==> src/rtl/mul_err_sweep_ctrl_if.sv <==
// Bundle between the error-sweep controller, its host (start/stall/done/metrics)
// and the combinational multiplier under evaluation (op_a/op_b/approx_prod).
interface mul_err_sweep_ctrl_if #(
    parameter int W = 8
) ();
    logic               start;
    logic               stall;
    logic [W-1:0]       op_a;
    logic [W-1:0]       op_b;
    logic [2*W-1:0]     approx_prod;
    logic               busy;
    logic               done;
    logic [2*W:0]       err_cnt;
    logic [4*W-1:0]     err_sum;
    logic [6*W-1:0]     err_sq_sum;
    logic [2*W-1:0]     err_max;
    logic [W-1:0]       max_a;
    logic [W-1:0]       max_b;

    // Host / multiplier side: drives start, stall and the product.
    modport master (
        output start,
        output stall,
        output approx_prod,
        input  op_a,
        input  op_b,
        input  busy,
        input  done,
        input  err_cnt,
        input  err_sum,
        input  err_sq_sum,
        input  err_max,
        input  max_a,
        input  max_b
    );

    // Controller side.
    modport slave (
        input  start,
        input  stall,
        input  approx_prod,
        output op_a,
        output op_b,
        output busy,
        output done,
        output err_cnt,
        output err_sum,
        output err_sq_sum,
        output err_max,
        output max_a,
        output max_b
    );
endinterface

==> src/rtl/mul_err_sweep_ctrl.sv <==
// Exhaustive operand sweep for an approximate multiplier: presents every (a,b),
// compares against the exact product two stages later and accumulates error metrics.
module mul_err_sweep_ctrl #(
    parameter int W = 8
) (
    input  logic                 clk,
    input  logic                 rst,
    mul_err_sweep_ctrl_if.slave  bus
);
    localparam logic [1:0] ST_IDLE  = 2'd0;
    localparam logic [1:0] ST_RUN   = 2'd1;
    localparam logic [1:0] ST_DRAIN = 2'd2;
    localparam logic [1:0] ST_DONE  = 2'd3;

    logic [1:0]       state_reg;
    logic [2*W-1:0]   idx_reg;          // {op_a, op_b}, op_b is the fast digit
    logic             drain_cnt_reg;

    logic             s1_valid_reg;
    logic [W-1:0]     s1_a_reg;
    logic [W-1:0]     s1_b_reg;
    logic [2*W-1:0]   s1_exact_reg;
    logic [2*W-1:0]   s1_approx_reg;

    logic [2*W:0]     err_cnt_reg;
    logic [4*W-1:0]   err_sum_reg;
    logic [6*W-1:0]   err_sq_sum_reg;
    logic [2*W-1:0]   err_max_reg;
    logic [W-1:0]     max_a_reg;
    logic [W-1:0]     max_b_reg;

    logic [W-1:0]     op_a_w;
    logic [W-1:0]     op_b_w;
    logic [2*W-1:0]   pp_w [W];
    logic [2*W-1:0]   exact_w;
    logic [2*W-1:0]   err_w;
    logic [4*W-1:0]   err_sq_w;
    logic             err_nz_w;

    logic             idle_like_w;
    logic             active_w;
    logic             advance_w;
    logic             accept_w;
    logic             acc_en_w;
    logic             last_idx_w;

    assign op_a_w = idx_reg[2*W-1:W];
    assign op_b_w = idx_reg[W-1:0];

    // Reference product as a shift-add array of partial products.
    genvar gi;
    generate
        for (gi = 0; gi < W; gi++) begin : g_pp
            assign pp_w[gi] = {{W{1'b0}}, (op_b_w & {W{op_a_w[gi]}})} << gi;
        end
    endgenerate

    always_comb begin
        exact_w = '0;
        for (int i = 0; i < W; i++) begin
            exact_w = exact_w + pp_w[i];
        end
    end

    assign err_w    = (s1_exact_reg >= s1_approx_reg) ? (s1_exact_reg - s1_approx_reg)
                                                      : (s1_approx_reg - s1_exact_reg);
    assign err_sq_w = {{(2*W){1'b0}}, err_w} * {{(2*W){1'b0}}, err_w};
    assign err_nz_w = |err_w;

    assign idle_like_w = (state_reg == ST_IDLE) || (state_reg == ST_DONE);
    assign active_w    = (state_reg == ST_RUN) || (state_reg == ST_DRAIN);
    assign advance_w   = active_w && !bus.stall;
    assign accept_w    = idle_like_w && bus.start;
    assign acc_en_w    = advance_w && s1_valid_reg;
    assign last_idx_w  = &idx_reg;

    // Sequencer: operand counter and state.
    always_ff @(posedge clk) begin
        if (rst) begin
            state_reg     <= ST_IDLE;
            idx_reg       <= '0;
            drain_cnt_reg <= 1'b0;
        end else begin
            case (state_reg)
                ST_IDLE, ST_DONE: begin
                    if (bus.start) begin
                        state_reg     <= ST_RUN;
                        idx_reg       <= '0;
                        drain_cnt_reg <= 1'b0;
                    end
                end
                ST_RUN: begin
                    if (!bus.stall) begin
                        if (last_idx_w) begin
                            state_reg     <= ST_DRAIN;
                            drain_cnt_reg <= 1'b0;
                        end else begin
                            idx_reg <= idx_reg + 1'b1;
                        end
                    end
                end
                ST_DRAIN: begin
                    if (!bus.stall) begin
                        if (drain_cnt_reg) begin
                            state_reg <= ST_DONE;
                        end else begin
                            drain_cnt_reg <= 1'b1;
                        end
                    end
                end
                default: state_reg <= ST_IDLE;
            endcase
        end
    end

    // Stage 1: capture operands, exact and approximate products.
    always_ff @(posedge clk) begin
        if (rst || accept_w) begin
            s1_valid_reg  <= 1'b0;
            s1_a_reg      <= '0;
            s1_b_reg      <= '0;
            s1_exact_reg  <= '0;
            s1_approx_reg <= '0;
        end else if (advance_w) begin
            s1_valid_reg  <= (state_reg == ST_RUN);
            s1_a_reg      <= op_a_w;
            s1_b_reg      <= op_b_w;
            s1_exact_reg  <= exact_w;
            s1_approx_reg <= bus.approx_prod;
        end
    end

    // Stage 2: accumulate; strict compare keeps the first pair on ties.
    always_ff @(posedge clk) begin
        if (rst || accept_w) begin
            err_cnt_reg    <= '0;
            err_sum_reg    <= '0;
            err_sq_sum_reg <= '0;
            err_max_reg    <= '0;
            max_a_reg      <= '0;
            max_b_reg      <= '0;
        end else if (acc_en_w) begin
            err_cnt_reg    <= err_cnt_reg + {{(2*W){1'b0}}, err_nz_w};
            err_sum_reg    <= err_sum_reg + {{(2*W){1'b0}}, err_w};
            err_sq_sum_reg <= err_sq_sum_reg + {{(2*W){1'b0}}, err_sq_w};
            if (err_w > err_max_reg) begin
                err_max_reg <= err_w;
                max_a_reg   <= s1_a_reg;
                max_b_reg   <= s1_b_reg;
            end
        end
    end

    assign bus.op_a       = op_a_w;
    assign bus.op_b       = op_b_w;
    assign bus.busy       = active_w;
    assign bus.done       = (state_reg == ST_DONE);
    assign bus.err_cnt    = err_cnt_reg;
    assign bus.err_sum    = err_sum_reg;
    assign bus.err_sq_sum = err_sq_sum_reg;
    assign bus.err_max    = err_max_reg;
    assign bus.max_a      = max_a_reg;
    assign bus.max_b      = max_b_reg;
endmodule

==> src/flat_wrapper.sv <==
// flat-port wrapper written by rule: the top's interface ports become plain ports
module mul_err_sweep_ctrl_flat 
#(
    parameter int W = 8
)
  (clk, rst, bus_start, bus_stall, bus_approx_prod, bus_op_a, bus_op_b, bus_busy, bus_done, bus_err_cnt, bus_err_sum, bus_err_sq_sum, bus_err_max, bus_max_a, bus_max_b);
  mul_err_sweep_ctrl_if #(.W(W)) bus_i ();
  input  logic clk;
  input  logic rst;
  input wire logic [$bits(bus_i.start)-1:0] bus_start;
  input wire logic [$bits(bus_i.stall)-1:0] bus_stall;
  input wire logic [$bits(bus_i.approx_prod)-1:0] bus_approx_prod;
  output wire logic [$bits(bus_i.op_a)-1:0] bus_op_a;
  output wire logic [$bits(bus_i.op_b)-1:0] bus_op_b;
  output wire logic [$bits(bus_i.busy)-1:0] bus_busy;
  output wire logic [$bits(bus_i.done)-1:0] bus_done;
  output wire logic [$bits(bus_i.err_cnt)-1:0] bus_err_cnt;
  output wire logic [$bits(bus_i.err_sum)-1:0] bus_err_sum;
  output wire logic [$bits(bus_i.err_sq_sum)-1:0] bus_err_sq_sum;
  output wire logic [$bits(bus_i.err_max)-1:0] bus_err_max;
  output wire logic [$bits(bus_i.max_a)-1:0] bus_max_a;
  output wire logic [$bits(bus_i.max_b)-1:0] bus_max_b;
  assign bus_i.start = bus_start;
  assign bus_i.stall = bus_stall;
  assign bus_i.approx_prod = bus_approx_prod;
  assign bus_op_a = bus_i.op_a;
  assign bus_op_b = bus_i.op_b;
  assign bus_busy = bus_i.busy;
  assign bus_done = bus_i.done;
  assign bus_err_cnt = bus_i.err_cnt;
  assign bus_err_sum = bus_i.err_sum;
  assign bus_err_sq_sum = bus_i.err_sq_sum;
  assign bus_err_max = bus_i.err_max;
  assign bus_max_a = bus_i.max_a;
  assign bus_max_b = bus_i.max_b;
  mul_err_sweep_ctrl #(.W(W)) u_core (.clk(clk), .rst(rst), .bus(bus_i));
endmodule
==> config.mk <==
export PLATFORM = ihp-sg13g2
export DESIGN_NAME = mul_err_sweep_ctrl_flat
export DESIGN_NICKNAME = d
export VERILOG_FILES = /design/src/rtl/mul_err_sweep_ctrl_if.sv /design/src/rtl/mul_err_sweep_ctrl.sv /design/src/flat_wrapper.sv
export SDC_FILE = /design/constraint.sdc
export NUM_CORES = 1
export LEC_CHECK = 0
export BUFFER_PORTS_ARGS = -buffer_cell sg13g2_buf_2
export CORE_MARGIN = 20
export CORE_UTILIZATION = 55
export CTS_CLUSTER_SIZE = 5
export DETAILED_ROUTE_END_ITERATION = 8
export PLACE_DENSITY = 0.83
export SLEW_MARGIN = 10
export SYNTH_ARGS = -nofsm -noshare
export SYNTH_HDL_FRONTEND = slang
export SYNTH_SLANG_ARGS = --single-unit
==> constraint.sdc <==
create_clock -name clk -period 10.2 [get_ports clk]
set_input_delay 0.51 -clock clk [delete_from_list [all_inputs] [get_ports clk]]
set_output_delay 0.51 -clock clk [all_outputs]
set_load 0.1 [all_outputs]
==> results of run 1 <==
-- stage by stage --
step | cells | hold slack (ns) | setup WS [ns] | util | power, mW
finish | 4511 | 0.300 | 2.37 | 0.582 | 4.27
global route | 4511 | 0.287 | 1.68 | 0.582 | 4.51
CTS | 4511 | 0.278 | 2.51 | 0.582 | 4.23
detailed placement | 4457 | 0.291 | 2.49 | 0.558 | 3.21
global placement | 4457 | 0.285 | 2.78 | 0.558 | 3.16
floorplan | 4564 | 0.273 | 4.44 | - | 3.03
-- cells in the mapped netlist, types with 14 or more instances --
cell type and number:
nand2_1 565, or3_1 45, a21o_1 96, a21oi_1 332
nand4_1 93, a22oi_1 93, nor2b_1 70, or2_1 61
buf_2 103, inv_1 99, or4_1 14, buf_4 53
o21ai_1 422, a221oi_1 82, nand3_1 151, nor2_1 449
nand2b_1 96, xnor2_1 392, mux2_1 57, nand3b_1 29
and3_1 27, nor4_1 39, nor3_1 109, xor2_1 154
and4_1 17, buf_1 369, dfrbpq_1 197, and2_1 81
buf_8 32
-- per-layer routing --
metal / track usage / vias up
Metal4: 0.00695 / 39
Metal1: - / 14871
Metal5: 0 / -
Metal2: 0.298 / 13279
Metal3: 0.190 / 1406
-- cells by family (layout without fill, tap and decap cells) --
family	Yosys count	count (layout)	synth area share
DFF	197	197	0.190
muxes	58	58	0.0207
other	1	197	0.000143
and+or+nand+nor	1871	1871	0.314
buffers and inverters	660	607	0.115
AOI/OAI and AO/OA	1035	1035	0.204
xor gates and xnor gates	546	546	0.156
-- worst max path at each step --
stage	slack (ns)	cells after the start	endpoint	from
floorplan	4.44	48	u_core.bus.err_sq_sum[47]$_SDFFE_PP0P_	u_core.s1_approx_reg[0]$_SDFFE_PP0P_
global placement	2.78	35	u_core.bus.err_sq_sum[39]$_SDFFE_PP0P_	u_core.s1_approx_reg[0]$_SDFFE_PP0P_
detailed placement	2.49	39	u_core.bus.err_sq_sum[38]$_SDFFE_PP0P_	u_core.s1_approx_reg[0]$_SDFFE_PP0P_
CTS	2.51	39	u_core.bus.err_sq_sum[38]$_SDFFE_PP0P_	u_core.s1_approx_reg[0]$_SDFFE_PP0P_
global route	1.68	39	u_core.bus.err_sq_sum[36]$_SDFFE_PP0P_	u_core.s1_approx_reg[0]$_SDFFE_PP0P_
finish	2.37	39	u_core.bus.err_sq_sum[36]$_SDFFE_PP0P_	u_core.s1_approx_reg[0]$_SDFFE_PP0P_
-- worst reg2reg max path, delay by kind of cell (launching register included) --
family	cells	stage delay (ns)
AOI/OAI and AO/OA	17	3.34
and+or+nand+nor	9	1.45
buffers and inverters	6	1.22
xor gates and xnor gates	6	1.22
DFF	1	0.24
muxes	1	0.24
-- cell usage in the layout, fill, tap and decap left out, types with 81 or more instances in the layout --
master | synthesis | layout
inv_1 | 99 | 104
tiehi | 1 | 197
nand3_1 | 151 | 151
a21o_1 | 96 | 96
xor2_1 | 154 | 154
buf_1 | 369 | 288
xnor2_1 | 392 | 392
and2_1 | 81 | 81
dfrbpq_1 | 197 | 197
nand2_1 | 565 | 565
nand2b_1 | 96 | 96
nor2_1 | 449 | 449
a22oi_1 | 93 | 93
buf_2 | 103 | 166
a221oi_1 | 82 | 82
nand4_1 | 93 | 93
a21oi_1 | 332 | 332
o21ai_1 | 422 | 422
nor3_1 | 109 | 109
-- power by group --
group	switching, mW	total, mW	internal [mW]
clock	0.308	1.01	0.698
sequential	0.00628	1.06	1.06
combinational	1.37	2.20	0.830
total	1.68	4.27	2.58
-- final cells by class --
cell class / count / share of cell area
clock buffers: 49 / 0.0421
repair buffers: 454 / 0.0680
multi-input cells: 3510 / 0.670
tie cells: 197 / 0.0271
inverters: 99 / 0.0102
flip-flops and latches: 197 / 0.183
clock inverters: 5 / 0.000515
==> results.md, run 1 <==
- Synthesized area: slightly above 0.05 sq mm
- Final Max Tran Viols: 0
- Htree depth: 5
- Vias in the first global route: approximately 28000
- Tap Cells: 0
- Core area: around 0.09 sq mm
- Final ANT Viol Nets: 0
- WL/cell: about 25 microns
- Slew at the pin closest to its max-slew limit: about 0.82 ns
- Io pins: 167
- Period utilisation layout: 0.768
- Synth unique cells: 38
- Hold path depth: 2
- Area of the multi-input gates: approximately 0.035 sq mm
- Routability cong.: between 0.6 and 0.7
- Critical Path Sink Type: flop
- Pins over their fanout limit: 1
- Vias: slightly below 30000
- Seq/Total Area, Yosys: 0.190
- Hold Path Sink: u_core.s1_a_reg[3]$_SDFFE_PP0P_
- Ys flop type: dfrbpq_1
- Yosys top cell by area: dfrbpq_1
- CTS tree: built
- Outcome: finished, violations left
- Peak supply drop: 2.64 mV
- Number of I/O port buffers: between 150 and 200
- Critical Path RT: just over 10 ns
- Die height: around 340 microns
- Reg-to-reg endpoint: u_core.bus.err_sq_sum[36]$_SDFFE_PP0P_
- Total gr overflow: 0
- Synth top area cells: dfrbpq_1, xnor2_1, nand2_1, o21ai_1, nor2_1
- Max_cap viols: 0
- Nets: roughly 4500
- Slew headroom: 0.674
- Crit Path Category: flop to flop
- TritonCTS Buffers: 49
- Initial core utilization: 0.561
- Max Used Layer: Metal5
- # diodes: 0
- Routed WL: approximately 110000 microns
- Leak pwr: between 2000 and 3000 nW
- Iteration-0 DRC Markers: 2362
- CP max FO: 8
- Total of cells resized after clock tree synthesis: 0
- Metal3 routed WL: roughly 49000 microns
- Dpl hpwl: between 90000 and 100000 microns
- Number of synthesized register bits: 197
- Max reg flops: 48
- Area Growth Syn to Fin: 3.83%
- Latest clock arrival within the worst-skew pair: roughly 0.32 ns
- Total GRT Usage: 0.121
- Metal4 wire length: 8890 microns
- DR vias/cell: between 6 and 7
- Cell row count: just under 80
- Hold Path Class: flop to flop
- Clock Skew: around 0.026 ns
- Setup Fix Bufs, Post-CTS: 0
- Fillcell total: 5166
- Crit path launch type: flop
- RSZ-0062 raised after global routing: false
- Worst path top cell family by delay: compound AO/OA/AOI/OAI gates
- Hold_buf cts: 0
- Critical R2R Launch: u_core.s1_approx_reg[0]$_SDFFE_PP0P_
- 1st-pass router iterations: 5
- Crit path top cell by count: o21ai_1
- Post-synth top area share: 0.190
- Placed instance area: 0.0506 sq mm
- Syn Area/Cell: approximately 12 sq um
- CTS root buf: buf_16
- Reg2Reg Depth: 39
- Yosys warns: 1
- Clock Tree Buf Depth: 3
- Global-route wire length before repair: around 180000 microns
- Initial antenna violation count: 0
- Worst EP arrival: 8.02 ns
- Fmax: 128 MHz
- Die width: around 340 microns
- Largest net degree at the start of global routing: 17
- Final Instance Area: between 0.05 and 0.06 sq mm
- Die Footprint: about 0.12 sq mm
- Wl on Metal2: 54900 microns
- Final Hold Fails: 0
- Violated checks: fanout limit
- Bufs and invs on worst path: 6
- DRC: 0
- Setup Viol. Count Final: 0
- Final min period: just under 8 ns
- Setup_tns: 0 ns
- Hold_sp: u_core.s1_a_reg[3]$_SDFFE_PP0P_
- Syn Inst Count: between 4000 and 5000
- R2R Setup Slk: ~2.4 ns
- Clock-pin slew on the worst setup and hold paths: 0.02 ns
- Power Density: 80.8 mW/mm^2
- Clock sinks: 197
- CP max-delay cell: a221oi_1
- Max incr delay on CP: around 0.40 ns
- Reg area: 0.00965 sq mm
- Share of cells above drive strength 1: 0.0556
Power figures use the tool's default switching activity.
==> inputs of run 2 (changes only) <==
Clock period 10.2 ns to 7.6 ns, I/O delays scaled along.
==> run 2 against run 1 <==
The flow still finishes with violations (fanout limit). First-iteration DRC count down 6.5%. Clock skew fell by 0.0064 ns. Highest routed layer unchanged. Cell count increased by 0.91%. Global-route usage increased by 0.084 points. Hold slack got worse by 0.090 ns. Total power grew 35%. Register-to-register slack worse by 1.9 ns. Wire length increased by 0.20%. Design area rose by 0.70%. Maximum frequency up 11%. Critical path depth is the same. Critical path type unchanged. Flip-flop and latch count did not move.
==> results.md, run 2 (synthesis gave the netlist of run 1 again) <==
- Power Density: 108 mW/mm^2 (+34%)
- Routed WL: 113000 microns (+0.20%)
- Final worst setup slack: 0.518 ns (-1.85 ns)
- Comb power frac: 0.519 (+0.004)
- Clock Skew: 0.0196 ns (-0.00639 ns)
- Total gr overflow: 0 (unchanged)
- Hold_buf cts: 0 (unchanged)
- Most common cell after layout, fill and taps aside: nand2_1
- Fmax: 141 MHz (+11%)
- Place WS: -0.0126 ns (-2.50 ns)
- Tot Pwr: 5.74 mW (+35%)
- Peak supply drop: 3.45 mV (+31%)
- Global-route wire length before repair: 178000 microns (+1.1%)
- Placed instance area: 0.0508 sq mm (+0.38%)
- Routability cong.: 0.596 (-4.9%)
- Setup Viol. Count Final: 0 (unchanged)
- Vias: 29857 (+0.89%)
- Pins over their fanout limit: 1 (unchanged)
- Share of cells above drive strength 1: 0.0593 (+0.00367)
- Total GRT Usage: 0.122 (+0.000837)
- CP max FO: 8 (unchanged)
- Cell row count: 79 (unchanged)
- TritonCTS Buffers: 49 (unchanged)
- Flop pwr share: 0.248 (about the same)
- Largest net degree at the start of global routing: 17 (unchanged)
- Slew at the pin closest to its max-slew limit: 0.533 ns (-0.286 ns)
- Clk network pwr share: 0.233 (-0.003)
- Htree depth: 5 (unchanged)
- Final Hold Fails: 0 (unchanged)
- Iteration-0 DRC Markers: 2209 (-6.5%)
- Outcome: finished, violations left
- Period utilisation layout: 0.932 (+0.164)
- Clock-pin slew on the worst setup and hold paths: 0.02 ns (about the same)
- Commonest non-fill, non-tap cells in the layout: nand2_1, nor2_1, o21ai_1
- Final Instance Area: 0.0532 sq mm (+0.70%)
- CTS tree: built
- # diodes: 0 (unchanged)
- DRC: 0 (unchanged)
- Clock Tree Buf Depth: 3 (unchanged)
- Core area: 0.0907 sq mm (unchanged)
- WL/cell: 24.9 microns (-0.70%)
- Max_cap viols: 0 (unchanged)
- Violated checks: fanout limit
- Dpl hpwl: 91200 microns (+0.89%)
- Max reg flops: 48 (unchanged)
- Crit path top cell by count: o21ai_1
- Hold Path Class: input pin to flop
- Leak pwr: 2570 nW (-0.67%)
- Area Growth Syn to Fin: 4.56%
- DP Cell Count: 4481 (+0.54%)
- Max incr delay on CP: 0.45 ns (+0.05 ns)
- Cell-internal power: 3.50 mW (+35%)
- Final min period: 7.08 ns (-0.748 ns)
- Final Non-Filler Cells: 4552 (+0.91%)
- Initial antenna violation count: 0 (unchanged)
- DR vias/cell: 6.56 (about the same)
- Critical Path Sink Type: flop
- 1st-pass router iterations: 5 (unchanged)
- Die height: 344 microns (unchanged)
- Io pins: 167 (unchanged)
- Switching fraction of total power: 0.391 (-0.00311)
- Setup_tns: 0 ns (unchanged)
- Initial core utilization: 0.561 (unchanged)
- Final Max Tran Viols: 0 (unchanged)
- Die Footprint: 0.118 sq mm (unchanged)
- Post-Route Utilization: 0.587 (+0.00406)
- CTS root buf: buf_16
- Switching power: 2.25 mW (+33%)
- Vias in the first global route: 28130 (+2.1%)
- Number of I/O port buffers: 166 (unchanged)
- Final ANT Viol Nets: 0 (unchanged)
- Latest clock arrival within the worst-skew pair: 0.31 ns (about the same)
- Slew headroom: 0.788 (+0.114)
- Clock sinks: 197 (unchanged)
- Worst EP arrival: 7.27 ns (-0.75 ns)
- Smallest hold slack: 0.210 ns (-0.0899 ns)
- Nets: 4569 (+0.91%)
- Die width: 344 microns (unchanged)
- Critical Path RT: 7.79 ns (-2.59 ns)
- Crit Path Category: flop to flop
- Tap Cells: 0 (unchanged)
- CP max-delay cell: nor4_1
- Crit path launch type: flop
run 2: worst paths after layout:
check,start,slack (ns),cells past startpoint,endpoint
max,u_core.s1_exact_reg[0]$_SDFFE_PP0P_,0.52,39,u_core.bus.err_sq_sum[38]$_SDFFE_PP0P_
min,rst,0.21,2,u_core.idx_reg[3]$_SDFFE_PP0P_
max reg2reg,u_core.s1_exact_reg[0]$_SDFFE_PP0P_,0.52,39,u_core.bus.err_sq_sum[38]$_SDFFE_PP0P_
min reg2reg,u_core.s1_b_reg[5]$_SDFFE_PP0P_,0.29,2,u_core.bus.max_b[5]$_SDFFE_PP0P_
run 2: per-layer routing:
layer	vias up	global-route usage	wire (microns)	part of all wire
Metal5	-	0.00159	652	0.0058
Metal1	14957	-	-	-
Metal2	13434	0.297	54800	0.48
Metal4	55	0.00963	9120	0.080
Metal3	1411	0.190	48700	0.43
run 2: cell type report:
cell class,instances,area (sq um)
clock inverters,5,27.2
inverters,99,539
repair buffers,495,3920
flip-flops and latches,197,9650
multi-input cells,3510,35400
clock buffers,49,2220
fillers,5147,37500
tie cells,197,1430
run 2: power groups by stage:
stage	combinational (mW)	clock [mW]	sequential [mW]
5_1_grt	3.26	1.39	1.43
6_report	2.98	1.34	1.43
2_1_floorplan	2.62	0	1.44
3_5_place_dp	2.88	0	1.44
3_3_place_gp	2.81	0	1.44
4_1_cts	2.89	1.34	1.43
run 2: what timing repair did:
action / 4_1_cts / 5_1_grt
pin swaps: 1 / 9
setup buffers: 2 / 15
endpoints found under the setup margin: 4 / 20
gates resized for setup: 0 / 6
run 2: worst max-delay path: cells and delay by family, from the launching register on:
kind | cells | cell delay (ns)
compound gates | 16 | 2.45
xor+xnor | 2 | 0.51
buf+inv | 6 | 1.09
flops | 1 | 0.18
mux | 2 | 0.35
simple gates | 13 | 2.40
==> inputs of run 3 (changes only) <==
Settings changed: ABC_AREA set to 1, PLACE_DENSITY 0.83 to 0.84.
==> run 3 against run 2 <==
Global-route usage decreased by 1.0 points. Wire length decreased by 26%. Cell count down 13%. Core utilization up 2.6 points. The run still ends with fanout limit unresolved.
==> results.md, run 3 <==
- Routed WL: 83600 microns (-26%)
- Initial antenna violation count: 0 (unchanged)
- TritonCTS Buffers: 49 (unchanged)
- Global-route wire length before repair: 132000 microns (-26%)
- Syn Area/Cell: 11.4 sq um (-2.4%)
- Top post-synthesis cells by count: nand2_1, inv_1, nor2_1, a21oi_1, xnor2_1
- CTS tree: built
- Yosys warns: 1 (unchanged)
- Outcome: finished, violations left
- Latest clock arrival within the worst-skew pair: 0.39 ns (+0.08 ns)
- DP Cell Count: 3887 (-13%)
- Dpl hpwl: 69600 microns (-24%)
- Final ANT Viol Nets: 0 (unchanged)
- Ys flop type: dfrbpq_1
- Crit path launch type: flop
- Core area: 0.0715 sq mm (-21%)
- Number of I/O port buffers: 166 (unchanged)
- Initial core utilization: 0.563 (+0.00233)
- DR vias/cell: 5.67 (-13%)
- Vias: 22363 (-25%)
- Commonest non-fill, non-tap cells in the layout: nand2_1, inv_1, nor2_1
- Most common cell in the netlist: nand2_1
- Fillcell total: 4110 (-20%)
- Metal3 routed WL: 36500 microns (-25%)
- Hold Path Class: input pin to flop
- CP max-delay cell: buf_1
- Slew at the pin closest to its max-slew limit: 0.626 ns (+0.0936 ns)
- # diodes: 0 (unchanged)
- Post-synth top area share: 0.240 (+0.0500)
- Wl on Metal2: 41500 microns (-24%)
- Synth top area cells: dfrbpq_1, nand2_1, xnor2_1, a21oi_1, nor2_1
- Crit Path Category: flop to flop
- Clock-pin slew on the worst setup and hold paths: 0.03 ns (about the same)
- Slew headroom: 0.750 (-0.0373)
- Max_cap viols: 0 (unchanged)
- Largest net degree at the start of global routing: 17 (unchanged)
- Final Max Tran Viols: 0 (unchanged)
- Cell row count: 70 (-11%)
- Hold_sp: rst
- DRC: 0 (unchanged)
- Setup Viol. Count Final: 0 (unchanged)
- Routability cong.: 0.579 (-3.0%)
- Crit path top cell by count: nand2_2
- 1st-pass router iterations: 5 (unchanged)
- Pins over their fanout limit: 1 (unchanged)
- Die height: 311 microns (-9.8%)
- Final Hold Fails: 0 (unchanged)
- Critical Path Sink Type: flop
- Total gr overflow: 0 (unchanged)
- Worst EP arrival: 6.08 ns (-1.19 ns)
- Critical R2R Launch: u_core.s1_exact_reg[10]$_SDFFE_PP0P_
- Synthesized area: 0.0403 sq mm (-21%)
- Vias in the first global route: 21403 (-24%)
- Htree depth: 5 (unchanged)
- Io pins: 167 (unchanged)
- Synth unique cells: 38 (unchanged)
- Max reg flops: 48 (unchanged)
- Fmax: 172 MHz (+22%)
- Setup Fix Bufs, Post-CTS: 0 (-2)
- Max Used Layer: Metal5
- Die Footprint: 0.0965 sq mm (-19%)
- Metal4 wire length: 5490 microns (-40%)
- Nets: 3958 (-13%)
- RSZ-0062 raised after global routing: false
- Period utilisation layout: 0.766 (-0.166)
- Iteration-0 DRC Markers: 1280 (-42%)
- Most common cell after layout, fill and taps aside: nand2_1
- WL/cell: 21.2 microns (-15%)
- Critical Path RT: 7.86 ns (+0.07 ns)
- Clock Tree Buf Depth: 3 (unchanged)
- Share of cells above drive strength 1: 0.115 (+0.0559)
- Total of cells resized after clock tree synthesis: 0 (unchanged)
- Max incr delay on CP: 0.34 ns (-0.11 ns)
- Syn Inst Count: 3540 (-19%)
- CTS root buf: buf_8
- Tap Cells: 0 (unchanged)
- Number of synthesized register bits: 197 (unchanged)
- Yosys top cell by area: dfrbpq_1
- Hold_buf cts: 0 (unchanged)
- Violated checks: fanout limit
- Die width: 311 microns (-9.8%)
- Total GRT Usage: 0.111 (-0.0104)
- Setup_tns: 0 ns (unchanged)
- Area Growth Syn to Fin: 8.74%
- Clock sinks: 197 (unchanged)
- Final Non-Filler Cells: 3941 (-13%)
- Critical path startpoint: u_core.s1_exact_reg[10]$_SDFFE_PP0P_
- Seq/Total Area, Yosys: 0.240 (+0.0500)
- Clock Skew: 0.0164 ns (-0.00322 ns)
- Final min period: 5.82 ns (-1.26 ns)
- CP max FO: 8 (unchanged)
[run 3: cell types whose count changed after synthesis, sizes merged, moves of 54 or more]
cell    change
a21o       -82
a221oi     -76
and2       -54
buf       -417
inv       +385
mux2       -58
nand2     +168
nand3      +68
nand4      -82
nor2       -75
nor3       -55
o21ai     -191
or2        -57
xnor2      -96
[run 3: cell families after synthesis]
family,Yosys count,synth area share
AO/OA/AOI/OAI,636,0.149
XOR/XNOR,437,0.157
buffers and inverters,628,0.115
flip-flops,197,0.240
other,1,0.000180
AND/OR/NAND/NOR,1641,0.338
[run 3: per-stage QoR]
step / util / setup WS, ns / cell area (sq um) / hold slack, ns
after floorplan: - / 3.06 / 41700 / 0.268
after global placement: 0.591 / 2.20 / 42300 / 0.276
after detailed placement: 0.591 / 1.99 / 42300 / 0.277
after CTS: 0.613 / 1.93 / 43800 / 0.0791
after global routing: 0.613 / 1.29 / 43800 / 0.0842
final: 0.613 / 1.78 / 43800 / 0.138
[run 3: area by class of cell]
type / count / area [sq um] / area share
Timing Repair Buffer: 295 / 2440 / 0.0558
Inverter: 484 / 2760 / 0.0630
Multi-Input combinational cell: 2714 / 26000 / 0.593
Clock buffer: 49 / 1500 / 0.0343
Sequential cell: 197 / 9650 / 0.220
Clock inverter: 5 / 27.2 / 0.000621
Tie cell: 197 / 1430 / 0.0326
[run 3: metal layers]
metal   track usage  up-vias
Metal4      0.00536       14
Metal2        0.271     9709
Metal3        0.178      741
Metal1            -    11899
Metal5            0        -
[run 3: worst max-delay path: cells and delay by family, from the launching register on]
kind / cells / cell delay [ns]
compound gates: 3 / 0.44
flops: 1 / 0.21
xor+xnor: 11 / 1.66
simple gates: 32 / 2.57
buf+inv: 6 / 0.84
[run 3: final timing paths]
check / to / slack (ns) / depth (start not counted)
max: u_core.bus.err_sq_sum[40]$_SDFFE_PP0P_ / 1.78 / 52
min: u_core.state_reg[0]$_SDFFE_PP0P_ / 0.14 / 2
max reg2reg: u_core.bus.err_sq_sum[40]$_SDFFE_PP0P_ / 1.78 / 52
min reg2reg: u_core.bus.max_b[7]$_SDFFE_PP0P_ / 0.29 / 2
Power of run 3 is left out: the tool's default activity adds up to more than one toggle a clock period on the data nets, which glitch-free logic cannot reach.
